==> src/rtl/sq_diff_serial.sv <==
// sq_diff_serial: serial shift-add (a-b)^2 with column truncation and saturating SSD accumulator
module sq_diff_serial #(
  parameter int W     = 6,
  parameter int TW    = 4,
  parameter int ACC_W = 2*W+8
) (
  input  logic               clk,
  input  logic               rst,
  input  logic               in_valid,
  output logic               in_ready,
  input  logic [W-1:0]       a,
  input  logic [W-1:0]       b,
  input  logic [TW-1:0]      trunc,
  input  logic               acc_en,
  input  logic               acc_clr,
  output logic               out_valid,
  input  logic               out_ready,
  output logic [2*W-1:0]     sq,
  output logic [ACC_W-1:0]   ssd,
  output logic               ovf
);
  localparam int IW = $clog2(W+1);
  typedef enum logic [1:0] {IDLE, DIFF, MUL, DONE} state_t;
  state_t state, state_n;
  logic [W-1:0]     a_r, b_r, d;
  logic [TW-1:0]    trunc_r;
  logic             acc_en_r, fin, bit_set;
  logic [2*W-1:0]   acc, pp;
  logic [IW-1:0]    i;
  logic [ACC_W:0]   sum;
  assign in_ready  = state == IDLE;
  assign out_valid = state == DONE;
  // MUL spends one extra cycle (i == W) to register the finished product into sq
  assign fin     = state == MUL && i == IW'(W);
  assign bit_set = |(d & (W'(1) << i));
  assign pp      = bit_set ? (({{W{1'b0}}, d} << i) & ({(2*W){1'b1}} << trunc_r)) : '0;
  assign sum     = {1'b0, ssd} + (ACC_W+1)'(acc);
  always_comb begin
    state_n = state;
    case (state)
      IDLE: state_n = in_valid ? DIFF : IDLE;
      DIFF: state_n = MUL;
      MUL:  state_n = fin ? DONE : MUL;
      DONE: state_n = out_ready ? IDLE : DONE;
      default: state_n = IDLE;
    endcase
  end
  always_ff @(posedge clk or posedge rst)
    if (rst) state <= IDLE;
    else state <= state_n;
  always_ff @(posedge clk or posedge rst) begin
    if (rst) begin
      a_r <= '0;
      b_r <= '0;
      d <= '0;
      trunc_r <= '0;
      acc_en_r <= 1'b0;
      acc <= '0;
      i <= '0;
      sq <= '0;
      ssd <= '0;
      ovf <= 1'b0;
    end else begin
      if (state == IDLE && in_valid) begin
        a_r <= a;
        b_r <= b;
        trunc_r <= trunc;
        acc_en_r <= acc_en;
      end
      if (state == DIFF) begin
        d <= a_r > b_r ? a_r - b_r : b_r - a_r;
        acc <= '0;
        i <= '0;
      end
      if (state == MUL && !fin) begin
        acc <= acc + pp;
        i <= i + 1'b1;
      end
      if (fin) sq <= acc;
      if (fin && acc_en_r) begin
        ssd <= acc_clr ? ACC_W'(acc) : sum[ACC_W] ? '1 : sum[ACC_W-1:0];
        ovf <= !acc_clr && (ovf || sum[ACC_W]);
      end else if (acc_clr) begin
        ssd <= '0;
        ovf <= 1'b0;
      end
    end
  end
endmodule
==> config.mk <==
export PLATFORM = ihp-sg13g2
export DESIGN_NAME = sq_diff_serial
export DESIGN_NICKNAME = d
export VERILOG_FILES = /design/src/rtl/sq_diff_serial.sv
export SDC_FILE = /design/constraint.sdc
export NUM_CORES = 1
export LEC_CHECK = 0
export ABC_AREA = 0
export BUFFER_PORTS_ARGS = -buffer_cell sg13g2_buf_2
export CORE_MARGIN = 22
export CORE_UTILIZATION = 55
export DETAILED_ROUTE_END_ITERATION = 16
export PLACE_DENSITY = 0.76
export SETUP_SLACK_MARGIN = 0.2
export SKIP_LAST_GASP = 1
export SYNTH_ARGS = -nofsm -noshare
export SYNTH_HDL_FRONTEND = slang
export SYNTH_SLANG_ARGS = --single-unit
==> constraint.sdc <==
create_clock -name clk -period 6.2 [get_ports clk]
set_input_delay 0.31 -clock clk [delete_from_list [all_inputs] [get_ports clk]]
set_output_delay 0.31 -clock clk [all_outputs]
set_load 0.02 [all_outputs]
Yosys cells after proc, flatten, opt, wreduce, memory -nomap -nowiden
Cells that the tools add are included.

$add $sub $neg: 5. Magnitude comparators: 1. Equal/unequal tests: 4. Shift operators: 3. Mux-type cells: 16. Bitwise gates (word level): 2. Reductions and logical operators: 12.

Operators by type and width (number): $mux 20 (4); $mux 12 (3); $add 20x12->21 (1); $add 12x12->12 (1); $and 12x12->12 (1); $shl 12x4->12 const A (1); $shl 6x3->12 (1); $sub 6x6->6 (2); $pmux 2 s4 (1); $and 6x6->6 (1); $gt 6x6->1 (1); $mux 3 (2); $mux 6 (1); $reduce_or 6->1 (1); $shl 1x3->6 const A (1); $logic_and 1x1->1 (5); $eq 2x2->1 const B (2); $mux 1 (4); $reduce_bool 2->1 (2); $add 3x1->3 const B (1); $eq 3x3->1 const B (1); $eq 2x1->1 const B (1); $logic_not 1->1 (2); $logic_not 2->1 (1); other kinds (2) (2).

Flip-flop bits (word level): 73. Output and inout port bits: 35.

Logic depth before layout (Yosys ltp)
Gate-level depths: netlist of run 1.

Depth in word-level cells: 6. Gate-level depth with buffers: 16. Gate-level depth less buffers: 12.

Worst setup path before layout of run 1
Ideal clock, no wire load.

Kind: flip-flop to flip-flop. Start point: reg ssd[0]. End point: reg ssd[16]. Arrival: 1896 ps. Path slack: 4166 ps. Stages on the path, launching flop included: 15. Path buffers: 2. Path through: dfrbpq_1 a22oi_1 or2_2 nand4_1 nand3_1 a221oi_1 nand3b_1 nand3_1 buf_4 o21ai_1 nand4_1 a21oi_2 buf_8 nand3_1 a221oi_1.

Longest elaborated chain between the ends: 4.

RTL lines: from (decl) (RTL line 19) `output logic [ACC_W-1:0] ssd,`; from (signal assigned) (RTL line 81) `ssd <= acc_clr ? ACC_W'(acc) : sum[ACC_W] ? '1 : sum[ACC_W-1:0];`; $add 20x12->21 (RTL line 37) `assign sum = {1'b0, ssd} + (ACC_W+1)'(acc);`; $mux 20 (2 in series) (RTL line 81); $mux 20 (RTL line 80) `if (fin && acc_en_r) begin`.

Every way passes these cells. A chain may end at the register's enable or synchronous reset.

Worst setup path after layout of run 1
Start point: reg acc[3]. End point: reg ssd[16].

Longest elaborated chain between the ends: 4.

RTL lines: from (decl) (RTL line 28) `logic [2*W-1:0] acc, pp;`; from (signal assigned) (RTL line 76) `acc <= acc + pp;`; $add 20x12->21 (RTL line 37); $mux 20 (2 in series) (RTL line 81); $mux 20 (RTL line 80).

Every way passes these cells.

==> out/results.ini, run 1 <==
[outcome]
outcome = finished, violations left
failed_checks = fanout limit

[run]
maxCapViolCount = 0

[sta]
setup-tns-final_ns = 0
drv_fanout = 1
period_utilization_pct = 41.2
report.final.setup_viol = 0
hold-worst-slack_ns = 0.127
timing.max_slew.rel_slack_pct = 82.6
min_period_ns = 2.55
finalMaxSlewViolations = 0
timing_hold_violations_final = 0
worst_pin_slew_ns = 0.437
timing.clock.skew_ns = 0.00896
rsz0062_at_grt = no
max_clock_freq_ghz = 0.392

[worst_setup_path]
setup.worst_path.class = reg -> reg
critical_path_peak_fanout = 8
worstReg2RegEnd = ssd[16]
endpoint_type_of_the_worst_setup_path = flip-flop
timing.reg2reg.worst_path_depth = 14
reg2reg_from = acc[3]
reg2reg_slack_ns = 3.65
crit_arrival_ns = 2.75
worst_setup_path_startpoint = acc[3]
crit_required_ns = 6.39
crit_path_start_kind = flip-flop

[die]
core_mm2 = 0.0176
die_h_um = 177
die_width_um = 177
pin_count = 57
core.rowCount = 35
initial_core_util_pct = 55.4
tap_cells = 0
dieArea_mm2 = 0.0314

[route]
ant_nets = 0
routed_via_density = 6.77
drc = 0
via_count = 5213
firstDrtPassIters = 4
routedWlPerCell_um = 24.6
first_iter_violations = 320
post_detailed_routing_wire_length_um = 18900

[power_and_ir_drop]
power_switching_uw = 687
netSwitchingFraction_pct = 33.5
combinationalPowerShare_pct = 38.0
internal-power_uw = 1370
power.ir.vdd_worst_mv = 3.34
pd_cells_mw_per_mm2 = 195
share_seq_of_total_power_pct = 45.7
pwr-share-clk_pct = 16.4
total_power_uw = 2050
leakagePower_uw = 0.499

[clocking]
postCtsHoldBufs = 0
clkSinkCount = 73
clk_pin_slew_worst_paths_ns = 0.03
clock_tree.buffer_depth = 2
post_cts.resized_instances = 0
htree_levels = 4
cts_post_setup_buffers_inserted = 0
clk_latency_ns = 0.34
tritoncts.num_buffers = 17
clock_tree.root_cell = buf_4
tritoncts = built

[hold_path]
min_from = out_ready
worstHoldEndpoint = state[1]
timing.hold.worst.class = in -> reg
hold-path-cell-count = 2

[grt]
grt_start_max_net_pins = 17
track_usage_pct = 8.21
antenna_found_initial = 0
grt_pass1_vias = 4885
grt_remaining_overflow = 0
wire_length_of_the_first_global_routing_pass_um = 30400

[synth]
synth.top_cells.by_area = dfrbpq_1 37%, mux2_1 8.2%, o21ai_1 6.3%
postSynthCellCount = 693
ys.flop_type = dfrbpq_1
mappedNetlistArea_mm2 = 0.00975
synth_cell_types = 35
ys_seq_elements = 73
synth.yosys.seq_area_share_pct = 36.7
synth_fp_nets = 715
synthDominantAreaCellType = dfrbpq_1
syn_avg_cell_area_um2 = 14.1
netlist.area_leader.share_pct = 36.7
synthesis.yosys.warnings = 1

[layout]
final_layout_size_suffix_gt1_share_pct = 10.5
syn_to_final_growth_pct = 8.21
final_net_count = 787
antenna_cells_inserted = 0

[placed_design]
port_buffers = 56
routabilityCongestion = 0.504
dpl.hpwl_um = 14800

## cells in the mapped netlist (17+ instances only)
cell type   n
a21oi_1    54
a21o_1     20
mux2_1     44
nor2b_1    19
nand3_1    38
o21ai_1    68
dfrbpq_1   73
nand2_1    70
buf_1      45
nor3_1     29
nor2_1     48
inv_1      38
and2_1     17
## logic make-up after synthesis
kind of cell | after synthesis | share of synthesized area [%]
AOI/OAI and AO/OA | 172 | 18.0
xor gates and xnor gates | 14 | 2.08
buffers and inverters | 98 | 7.78
DFF | 73 | 36.7
muxes | 46 | 8.97
and+or+nand+nor | 290 | 26.5
## worst max-delay path by stage
stage          endpoint  depth (start not counted)
6_report        ssd[16]                         14
5_1_grt         ssd[16]                         14
4_1_cts         ssd[16]                         14
3_5_place_dp    ssd[16]                         14
3_3_place_gp    ssd[16]                         14
2_1_floorplan   ssd[16]                         14
## area by class of cell
class,instances,area [um^2]
clock buffers,17,392
inverters,38,207
repair buffers,113,922
flip-flops and latches,73,3580
multi-input cells,522,5410
fillers,915,7040
clock inverters,7,38.1
## metrics by stage
step | setup WS (ns) | utilization [%] | instance area (um^2) | std cells
global placement | 3.79 | 57.5 | 10100 | 746
global route | 3.41 | 60.0 | 10500 | 770
floorplan | 4.17 | - | 9750 | 693
detailed placement | 3.70 | 57.5 | 10100 | 746
CTS | 3.69 | 60.0 | 10500 | 770
finish | 3.65 | 60.0 | 10500 | 770
## critical path: stages, from the launching register on
cell and delay [ns]:
dfrbpq_1 0.18, buf_1 0.16, nand2_2 0.09, a21o_1 0.13
a21oi_1 0.13, nand3_1 0.17, a221oi_1 0.21, nand3b_1 0.11
nand3_1 0.24, o21ai_1 0.10, nand4_1 0.24, a21oi_2 0.19
buf_1 0.19, nand3_1 0.11, a221oi_1 0.15
## layer usage
layer	vias to the layer above	part of all wire [%]	global-route usage, %	wire length [um]
Metal1	2640	-	-	-
Metal2	2344	53	22.3	10100
Metal4	2	6.1	0.248	1150
Metal3	227	41	11.7	7690
Metal5	-	0.13	0	24
## flip-flops by register name, indices dropped and copies added (netlist names)
register	flops
a_r	6
acc	12
acc_en_r	1
b_r	6
d	6
i	3
ovf	1
sq	12
ssd	20
state	2
trunc_r	4
## cell usage in the layout (no fill, tap or decap), types with 8 or more instances in the layout
cell and n:
a221oi_1 15, nor3_1 29, or2_1 8, buf_8 16, inv_1 45, nand4_1 11
a21oi_1 54, buf_1 57, a22oi_1 12, nor4_1 10, nand2b_1 11, nor2b_1 19
nand2_1 70, xnor2_1 9, nor2_1 48, buf_2 56, mux2_1 44, and4_1 8
a21o_1 20, o21ai_1 68, dfrbpq_1 73, and2_1 17, nand3_1 38
## power groups by stage
stage	combinational (uW)	sequential, uW	clock (uW)
floorplan	662	898	0
global placement	736	939	0
detailed placement	771	945	0
CTS	775	939	344
global route	856	956	364
finish	779	938	336
(Power assumes the default switching activity.)
==> run 2, diff against run 1 <==
==> constraint.sdc (replaced) <==
create_clock -name clk -period 2.5 [get_ports clk]
set_input_delay 0.125 -clock clk [delete_from_list [all_inputs] [get_ports clk]]
set_output_delay 0.125 -clock clk [all_outputs]
set_load 0.02 [all_outputs]
==> run 2 against run 1 <==
Effect of this change: the run still ends with fanout limit unresolved; combinational power increased to 2.6 times the previous value; clock-buffer cell count unchanged; non-clock buffer count grew 62; critical path depth stayed put; sequential power grew 150%; via count grew 6.6%; register-to-register slack worse by 3.4 ns; first-iteration DRC count increased by 15%; global-route usage increased by 0.45 points; flip-flop and latch count unchanged; largest cell class unchanged; largest power group unchanged.
==> out/results.ini, run 2 (synthesis results as in run 1) <==
[layout]
registers.top_by_ff_count = ssd
antenna_cells_inserted = 0  ; unchanged
syn_to_final_growth_pct = 15.7
most-common-layout-cells = 92 x buf_1, 69 x nand2_1, 68 x o21ai_1
n_fill_cell = 901  ; -1.5%
final_core_util_pct = 64.1  ; +4.1 points
largest_reg_flops = 20  ; unchanged
reg_top3 = ssd: 20 flops, acc: 12 flops, sq: 12 flops
final_layout_size_suffix_gt1_share_pct = 12.6  ; +2.1 points
multiInputGateArea_mm2 = 0.00546  ; +0.87%
final_net_count = 849  ; +7.9%
layout.cells.most_common = buf_1
sequential_cell_area_mm2 = 0.00359  ; +0.41%

[grt]
grt_pass1_vias = 5100  ; +4.4%
grt_start_max_net_pins = 17  ; unchanged
wire_length_of_the_first_global_routing_pass_um = 32100  ; +5.4%
track_usage_pct = 8.66  ; +0.45 points
grt_remaining_overflow = 0  ; unchanged
antenna_found_initial = 0  ; unchanged

[power_and_ir_drop]
combinationalPowerShare_pct = 39.4  ; +1.4 points
netSwitchingFraction_pct = 33.7  ; +0.26 points
pd_cells_mw_per_mm2 = 464  ; +140%
leakagePower_uw = 0.465  ; -6.8%
share_seq_of_total_power_pct = 44.6  ; -1.1 points
power.ir.vdd_worst_mv = 9.10  ; +170%
power_switching_uw = 1760  ; +160%
pwr-share-clk_pct = 16.0  ; -0.4 points
internal-power_uw = 3470  ; +150%

[sta]
setup-tns-final_ns = 0  ; unchanged
finalMaxSlewViolations = 0  ; unchanged
worst_pin_slew_ns = 0.315  ; -0.122 ns
timing.max_slew.rel_slack_pct = 87.4  ; +4.9 points
min_period_ns = 2.25  ; -0.307 ns
report.final.setup_viol = 0  ; unchanged
period_utilization_pct = 89.8  ; +49 points
rsz0062_at_grt = yes
max_clock_freq_ghz = 0.445  ; +14%
drv_fanout = 1  ; unchanged
timing_hold_violations_final = 0  ; unchanged
timing.clock.skew_ns = 0.00540  ; -0.00356 ns

[route]
metal3_wirelength_um = 8080  ; +5.1%
drc = 0  ; unchanged
routedWlPerCell_um = 24.9  ; +1.4%
via_count = 5557  ; +6.6%
metal4WireLength_um = 1550  ; +35%
maxUsedRoutingLayer = Metal5
firstDrtPassIters = 4  ; unchanged
routed_via_density = 6.68  ; -1.3%
first_iter_violations = 368  ; +15%
ant_nets = 0  ; unchanged
metal2_length_um = 11100  ; +10%
post_detailed_routing_wire_length_um = 20700  ; +9.5%

[worst_setup_path]
critical_path_peak_fanout = 5  ; -3
crit_required_ns = 2.71  ; -3.68 ns
endpoint_type_of_the_worst_setup_path = flip-flop
setup.worst_path.class = reg -> reg
crit_path_start_kind = flip-flop
crit_arrival_ns = 2.45  ; -0.30 ns

[hold_path]
timing.hold.worst.class = in -> async

[die]
core_mm2 = 0.0176  ; unchanged
tap_cells = 0  ; unchanged
die_h_um = 177  ; unchanged
initial_core_util_pct = 55.4  ; unchanged
die_width_um = 177  ; unchanged
pin_count = 57  ; unchanged
dieArea_mm2 = 0.0314  ; unchanged
core.rowCount = 35  ; unchanged

[run]
maxCapViolCount = 0  ; unchanged

[placed_design]
routabilityCongestion = 0.505  ; +0.26%
dpl.hpwl_um = 15200  ; +2.7%
port_buffers = 56  ; unchanged

[clocking]
tritoncts.num_buffers = 17  ; unchanged
clk_pin_slew_worst_paths_ns = 0.03  ; about the same
clkSinkCount = 73  ; unchanged
clk_latency_ns = 0.33  ; about the same
clock_tree.buffer_depth = 2  ; unchanged
htree_levels = 4  ; unchanged
tritoncts = built
clock_tree.root_cell = buf_4

[outcome]
failed_checks = fanout limit
outcome = finished, violations left

-- run 2: cell types whose count changed in the layout (fill, tap and decap cells not counted), moves of 2 or more --
| cell | change |
|---|---|
| a21oi_1 | -3 |
| a21oi_2 | +3 |
| buf_1 | +35 |
| buf_2 | +6 |
| buf_8 | +2 |
| dfrbpq_1 | -8 |
| dfrbpq_2 | +8 |
| dlygate4sd3_1 | +19 |
| nor4_1 | -2 |
| nor4_2 | +2 |
-- run 2: final cells by class --
cell class	instances	share of cell area, %
Sequential cell	73	31.8
Multi-Input combinational cell	522	48.4
Clock inverter	7	0.338
Clock buffer	17	3.48
Inverter	38	1.83
Timing Repair Buffer	175	14.1
-- run 2: timing repair --
| action | in CTS | in global routing |
|---|---|---|
| setup buffers | 4 | 30 |
| endpoints found under the hold margin | 19 | 0 |
| resized for setup | 0 | 21 |
| hold buffers | 19 | 0 |
| cloned | 0 | 0 |
| pin swaps | 2 | 17 |
| setup endpoints to repair | 2 | 26 |
-- run 2: worst max-delay path, cell delays in order (launching register included) --
cell and delay [ns]:
dfrbpq_2 0.20, a22oi_1 0.11, or2_2 0.14, nand4_1 0.21, buf_1 0.13, a21oi_1 0.14, a221oi_1 0.09, nand3b_1 0.13
nand3_1 0.10, buf_1 0.15, a21oi_2 0.12, o21ai_1 0.19, mux2_1 0.21, nor4_1 0.12, nor4_1 0.09
-- run 2: final timing paths --
check / depth (start not counted) / slack, ns / start / to
setup / recovery: 14 / 0.25 / acc[1] / ssd[11]
hold / removal: 2 / 0.09 / rst / ssd[10]
setup reg to reg: 14 / 0.25 / acc[1] / ssd[11]
hold reg to reg: 2 / 0.30 / ovf / ovf
max in group asynchronous: 5 / 1.67 / rst / sq[1]
min in group clk: 3 / 0.14 / acc_clr / ssd[5]
-- run 2: routing by layer --
metal   vias to the layer above  track usage (%)
Metal1                     2759                -
Metal3                      274             12.2
Metal5                        -                0
Metal2                     2521             23.5
Metal4                        3            0.424
-- run 2: power by group through the flow --
stage / sequential, uW / combinational, uW / clock (uW)
floorplan: 2230 / 1640 / 0
global placement: 2310 / 1870 / 0
detailed placement: 2340 / 1940 / 0
CTS: 2320 / 2000 / 852
global route: 2370 / 2250 / 899
finish: 2330 / 2060 / 837
-- run 2: through the flow --
stage / setup WS (ns) / hold WS [ns] / power [uW] / cells / area [um^2]
after floorplan: 0.466 / 0.200 / 3870 / 693 / 9750
after global placement: 0.291 / 0.267 / 4190 / 755 / 10200
after detailed placement: 0.172 / 0.269 / 4280 / 755 / 10200
after CTS: 0.186 / 0.0736 / 5170 / 802 / 11000
after global routing: 0.116 / 0.0655 / 5510 / 832 / 11300
final: 0.254 / 0.0876 / 5230 / 832 / 11300
==> run 3, diff against run 2 <==
--- a/config.mk
+++ b/config.mk
@@ -7,7 +7,7 @@
 export LEC_CHECK = 0
 export ABC_AREA = 0
 export BUFFER_PORTS_ARGS = -buffer_cell sg13g2_buf_2
-export CORE_MARGIN = 22
+export CORE_MARGIN = 25
 export CORE_UTILIZATION = 55
 export DETAILED_ROUTE_END_ITERATION = 16
 export PLACE_DENSITY = 0.76
==> constraint.sdc (replaced) <==
create_clock -name clk -period 2.34 [get_ports clk]
set_input_delay 0.117 -clock clk [delete_from_list [all_inputs] [get_ports clk]]
set_output_delay 0.117 -clock clk [all_outputs]
set_load 0.02 [all_outputs]
==> run 3 against run 2 <==
Effect of this change: the run still ends with fanout limit unresolved; utilization rose by 3.2 points; critical path depth up 4; wire length down 1.9%; highest routed layer is now Metal4.
==> out/results.ini, run 3 (synthesis results as in run 1) <==
[outcome]
outcome = finished, violations left
failed_checks = fanout limit

[worst_setup_path]
crit_arrival_ns = 2.39  ; -0.06 ns
crit_required_ns = 2.56  ; -0.15 ns
setup.worst_path.class = reg -> reg
reg2reg_slack_ns = 0.18  ; -0.08 ns
critical_path_peak_fanout = 5  ; unchanged
endpoint_type_of_the_worst_setup_path = flip-flop
crit_path_start_kind = flip-flop

[sta]
report.final.setup_viol = 0  ; unchanged
min_period_ns = 2.16  ; -0.0844 ns
worst_pin_slew_ns = 0.464  ; +0.149 ns
timing.clock.skew_ns = 0.00673  ; +0.00134 ns
drv_fanout = 1  ; unchanged
setup-tns-final_ns = 0  ; unchanged
timing_hold_violations_final = 0  ; unchanged
period_utilization_pct = 92.4  ; +2.5 points
finalMaxSlewViolations = 0  ; unchanged
timing.max_slew.rel_slack_pct = 81.5  ; -5.9 points
rsz0062_at_grt = yes
fin_ws_ns = 0.179  ; -0.0756 ns
max_clock_freq_ghz = 0.463  ; +3.9%

[clocking]
clk_latency_ns = 0.34  ; about the same
clkSinkCount = 73  ; unchanged
tritoncts.num_buffers = 17  ; unchanged
clock_tree.root_cell = buf_4
htree_levels = 4  ; unchanged
clock_tree.buffer_depth = 2  ; unchanged
tritoncts = built
clk_pin_slew_worst_paths_ns = 0.03  ; about the same

[grt]
grt_pass1_vias = 5152  ; +1.0%
grt_remaining_overflow = 0  ; unchanged
grtUsagemetal3_pct = 11.5  ; -0.70 points
track_usage_pct = 8.08  ; -0.58 points
wire_length_of_the_first_global_routing_pass_um = 32100  ; about the same
grt_most_used_layer = Metal2
metal2_layer_usage_reported_by_global_route_pct = 21.6  ; -1.9 points
antenna_found_initial = 0  ; unchanged
use_metal4_pct = 0.466  ; +0.043 points
grt_start_max_net_pins = 17  ; unchanged

[die]
dieArea_mm2 = 0.0335  ; +6.9%
core.rowCount = 34  ; -2.9%
die_h_um = 183  ; +3.4%
die_width_um = 183  ; +3.4%
core_mm2 = 0.0170  ; -3.2%
pin_count = 57  ; unchanged
tap_cells = 0  ; unchanged
initial_core_util_pct = 57.2  ; +1.8 points

[layout]
layout.cells.most_common = buf_1
final_layout_size_suffix_gt1_share_pct = 15.0  ; +2.4 points
final_net_count = 863  ; +1.6%
most-common-layout-cells = 96 x buf_1, 69 x nand2_1, 68 x o21ai_1, 68 x buf_2, 61 x dfrbpq_1
antenna_cells_inserted = 0  ; unchanged
syn_to_final_growth_pct = 17.6
reg_top3 = ssd: 20 flops, acc: 12 flops, sq: 12 flops
stdcell_area_mm2 = 0.0115  ; +1.7%
finalNonFillerCells = 846  ; +1.7%
registers.top_by_ff_count = ssd
final_core_util_pct = 67.3  ; +3.2 points
largest_reg_flops = 20  ; unchanged

[route]
firstDrtPassIters = 4  ; unchanged
post_detailed_routing_wire_length_um = 20300  ; -1.9%
ant_nets = 0  ; unchanged
first_iter_violations = 479  ; +30%
drc = 0  ; unchanged
via_count = 5546  ; -0.20%
routed_via_density = 6.56  ; -1.8%
routedWlPerCell_um = 24.0  ; -3.5%

[placed_design]
port_buffers = 56  ; unchanged
dpl.cell_count = 759  ; +0.53%
dpl.hpwl_um = 15200  ; -0.33%
routabilityCongestion = 0.517  ; +2.3%
post_dp_cell_area_mm2 = 0.0102  ; +0.30%
pre_cts_ws_ns = 0.0939  ; -0.0777 ns

[run]
maxCapViolCount = 0  ; unchanged

[power_and_ir_drop]
power.ir.vdd_worst_mv = 7.80  ; -14%
leakagePower_uw = 0.419  ; -10%
pd_cells_mw_per_mm2 = 491  ; +5.9%

[hold_path]
timing.hold.worst.class = in -> async

## run 3: changes by cell type in the layout (fill, tap and decap cells not counted), moves of 2 or more
cell	change
mux2_1	-2
buf_4	+4
buf_2	+6
nor2b_1	-2
mux2_2	+2
dfrbpq_2	+4
buf_1	+4
nor2b_2	+2
dfrbpq_1	-4
## run 3: layout make-up
class	count	area (um^2)
Clock buffer	17	392
Clock inverter	7	38.1
Fill cell	841	5560
Inverter	38	207
Multi-Input combinational cell	522	5500
Sequential cell	73	3600
Timing Repair Buffer	189	1730
## run 3: critical path: stages, from the launching register on
cell      delay, ns
dfrbpq_2       0.20
or3_1          0.20
nor4_2         0.19
a21oi_2        0.14
buf_1          0.10
a21oi_2        0.10
nor2b_1        0.05
o21ai_1        0.17
nand3_1        0.11
buf_2          0.11
buf_1          0.07
buf_1          0.06
buf_1          0.06
buf_1          0.08
a21oi_1        0.09
xnor2_1        0.11
nor2_1         0.05
o21ai_1        0.09
nand2_1        0.05
## run 3: report_power, final
| part | internal, uW | switching [uW] |
|---|---|---|
| sequential | 2220 | 256 |
| clock | 525 | 362 |
| combinational | 1030 | 1240 |
| total | 3770 | 1850 |
## run 3: what timing repair did
item                                    CTS  global route
hold buffers                             19             0
setup buffers                            17            27
endpoints found under the hold margin    19             0
pin swaps                                13            29
endpoints found under the setup margin    8            28
gates resized for setup                  11            30
## run 3: final timing paths
check / startpoint / end / depth (start not counted)
min in group clk: acc_clr / ssd[0] / 3
max: trunc_r[3] / acc[7] / 18
min reg2reg: ovf / ovf / 2
max in group asynchronous: rst / ssd[15] / 5
max reg2reg: trunc_r[3] / acc[7] / 18
min: rst / state[1] / 2
## run 3: layer usage
layer   wire, um  part of all wire, %
Metal2     10400                   51
Metal3      8220                   40
Metal4      1690                  8.3
Metal5         0                    0
## run 3: per-stage QoR
step	hold slack (ns)	total power, uW
after detailed placement	0.271	4530
after CTS	0.0664	5500
final	0.0829	5630
after floorplan	0.192	4130
after global routing	0.0615	5990
after global placement	0.261	4450
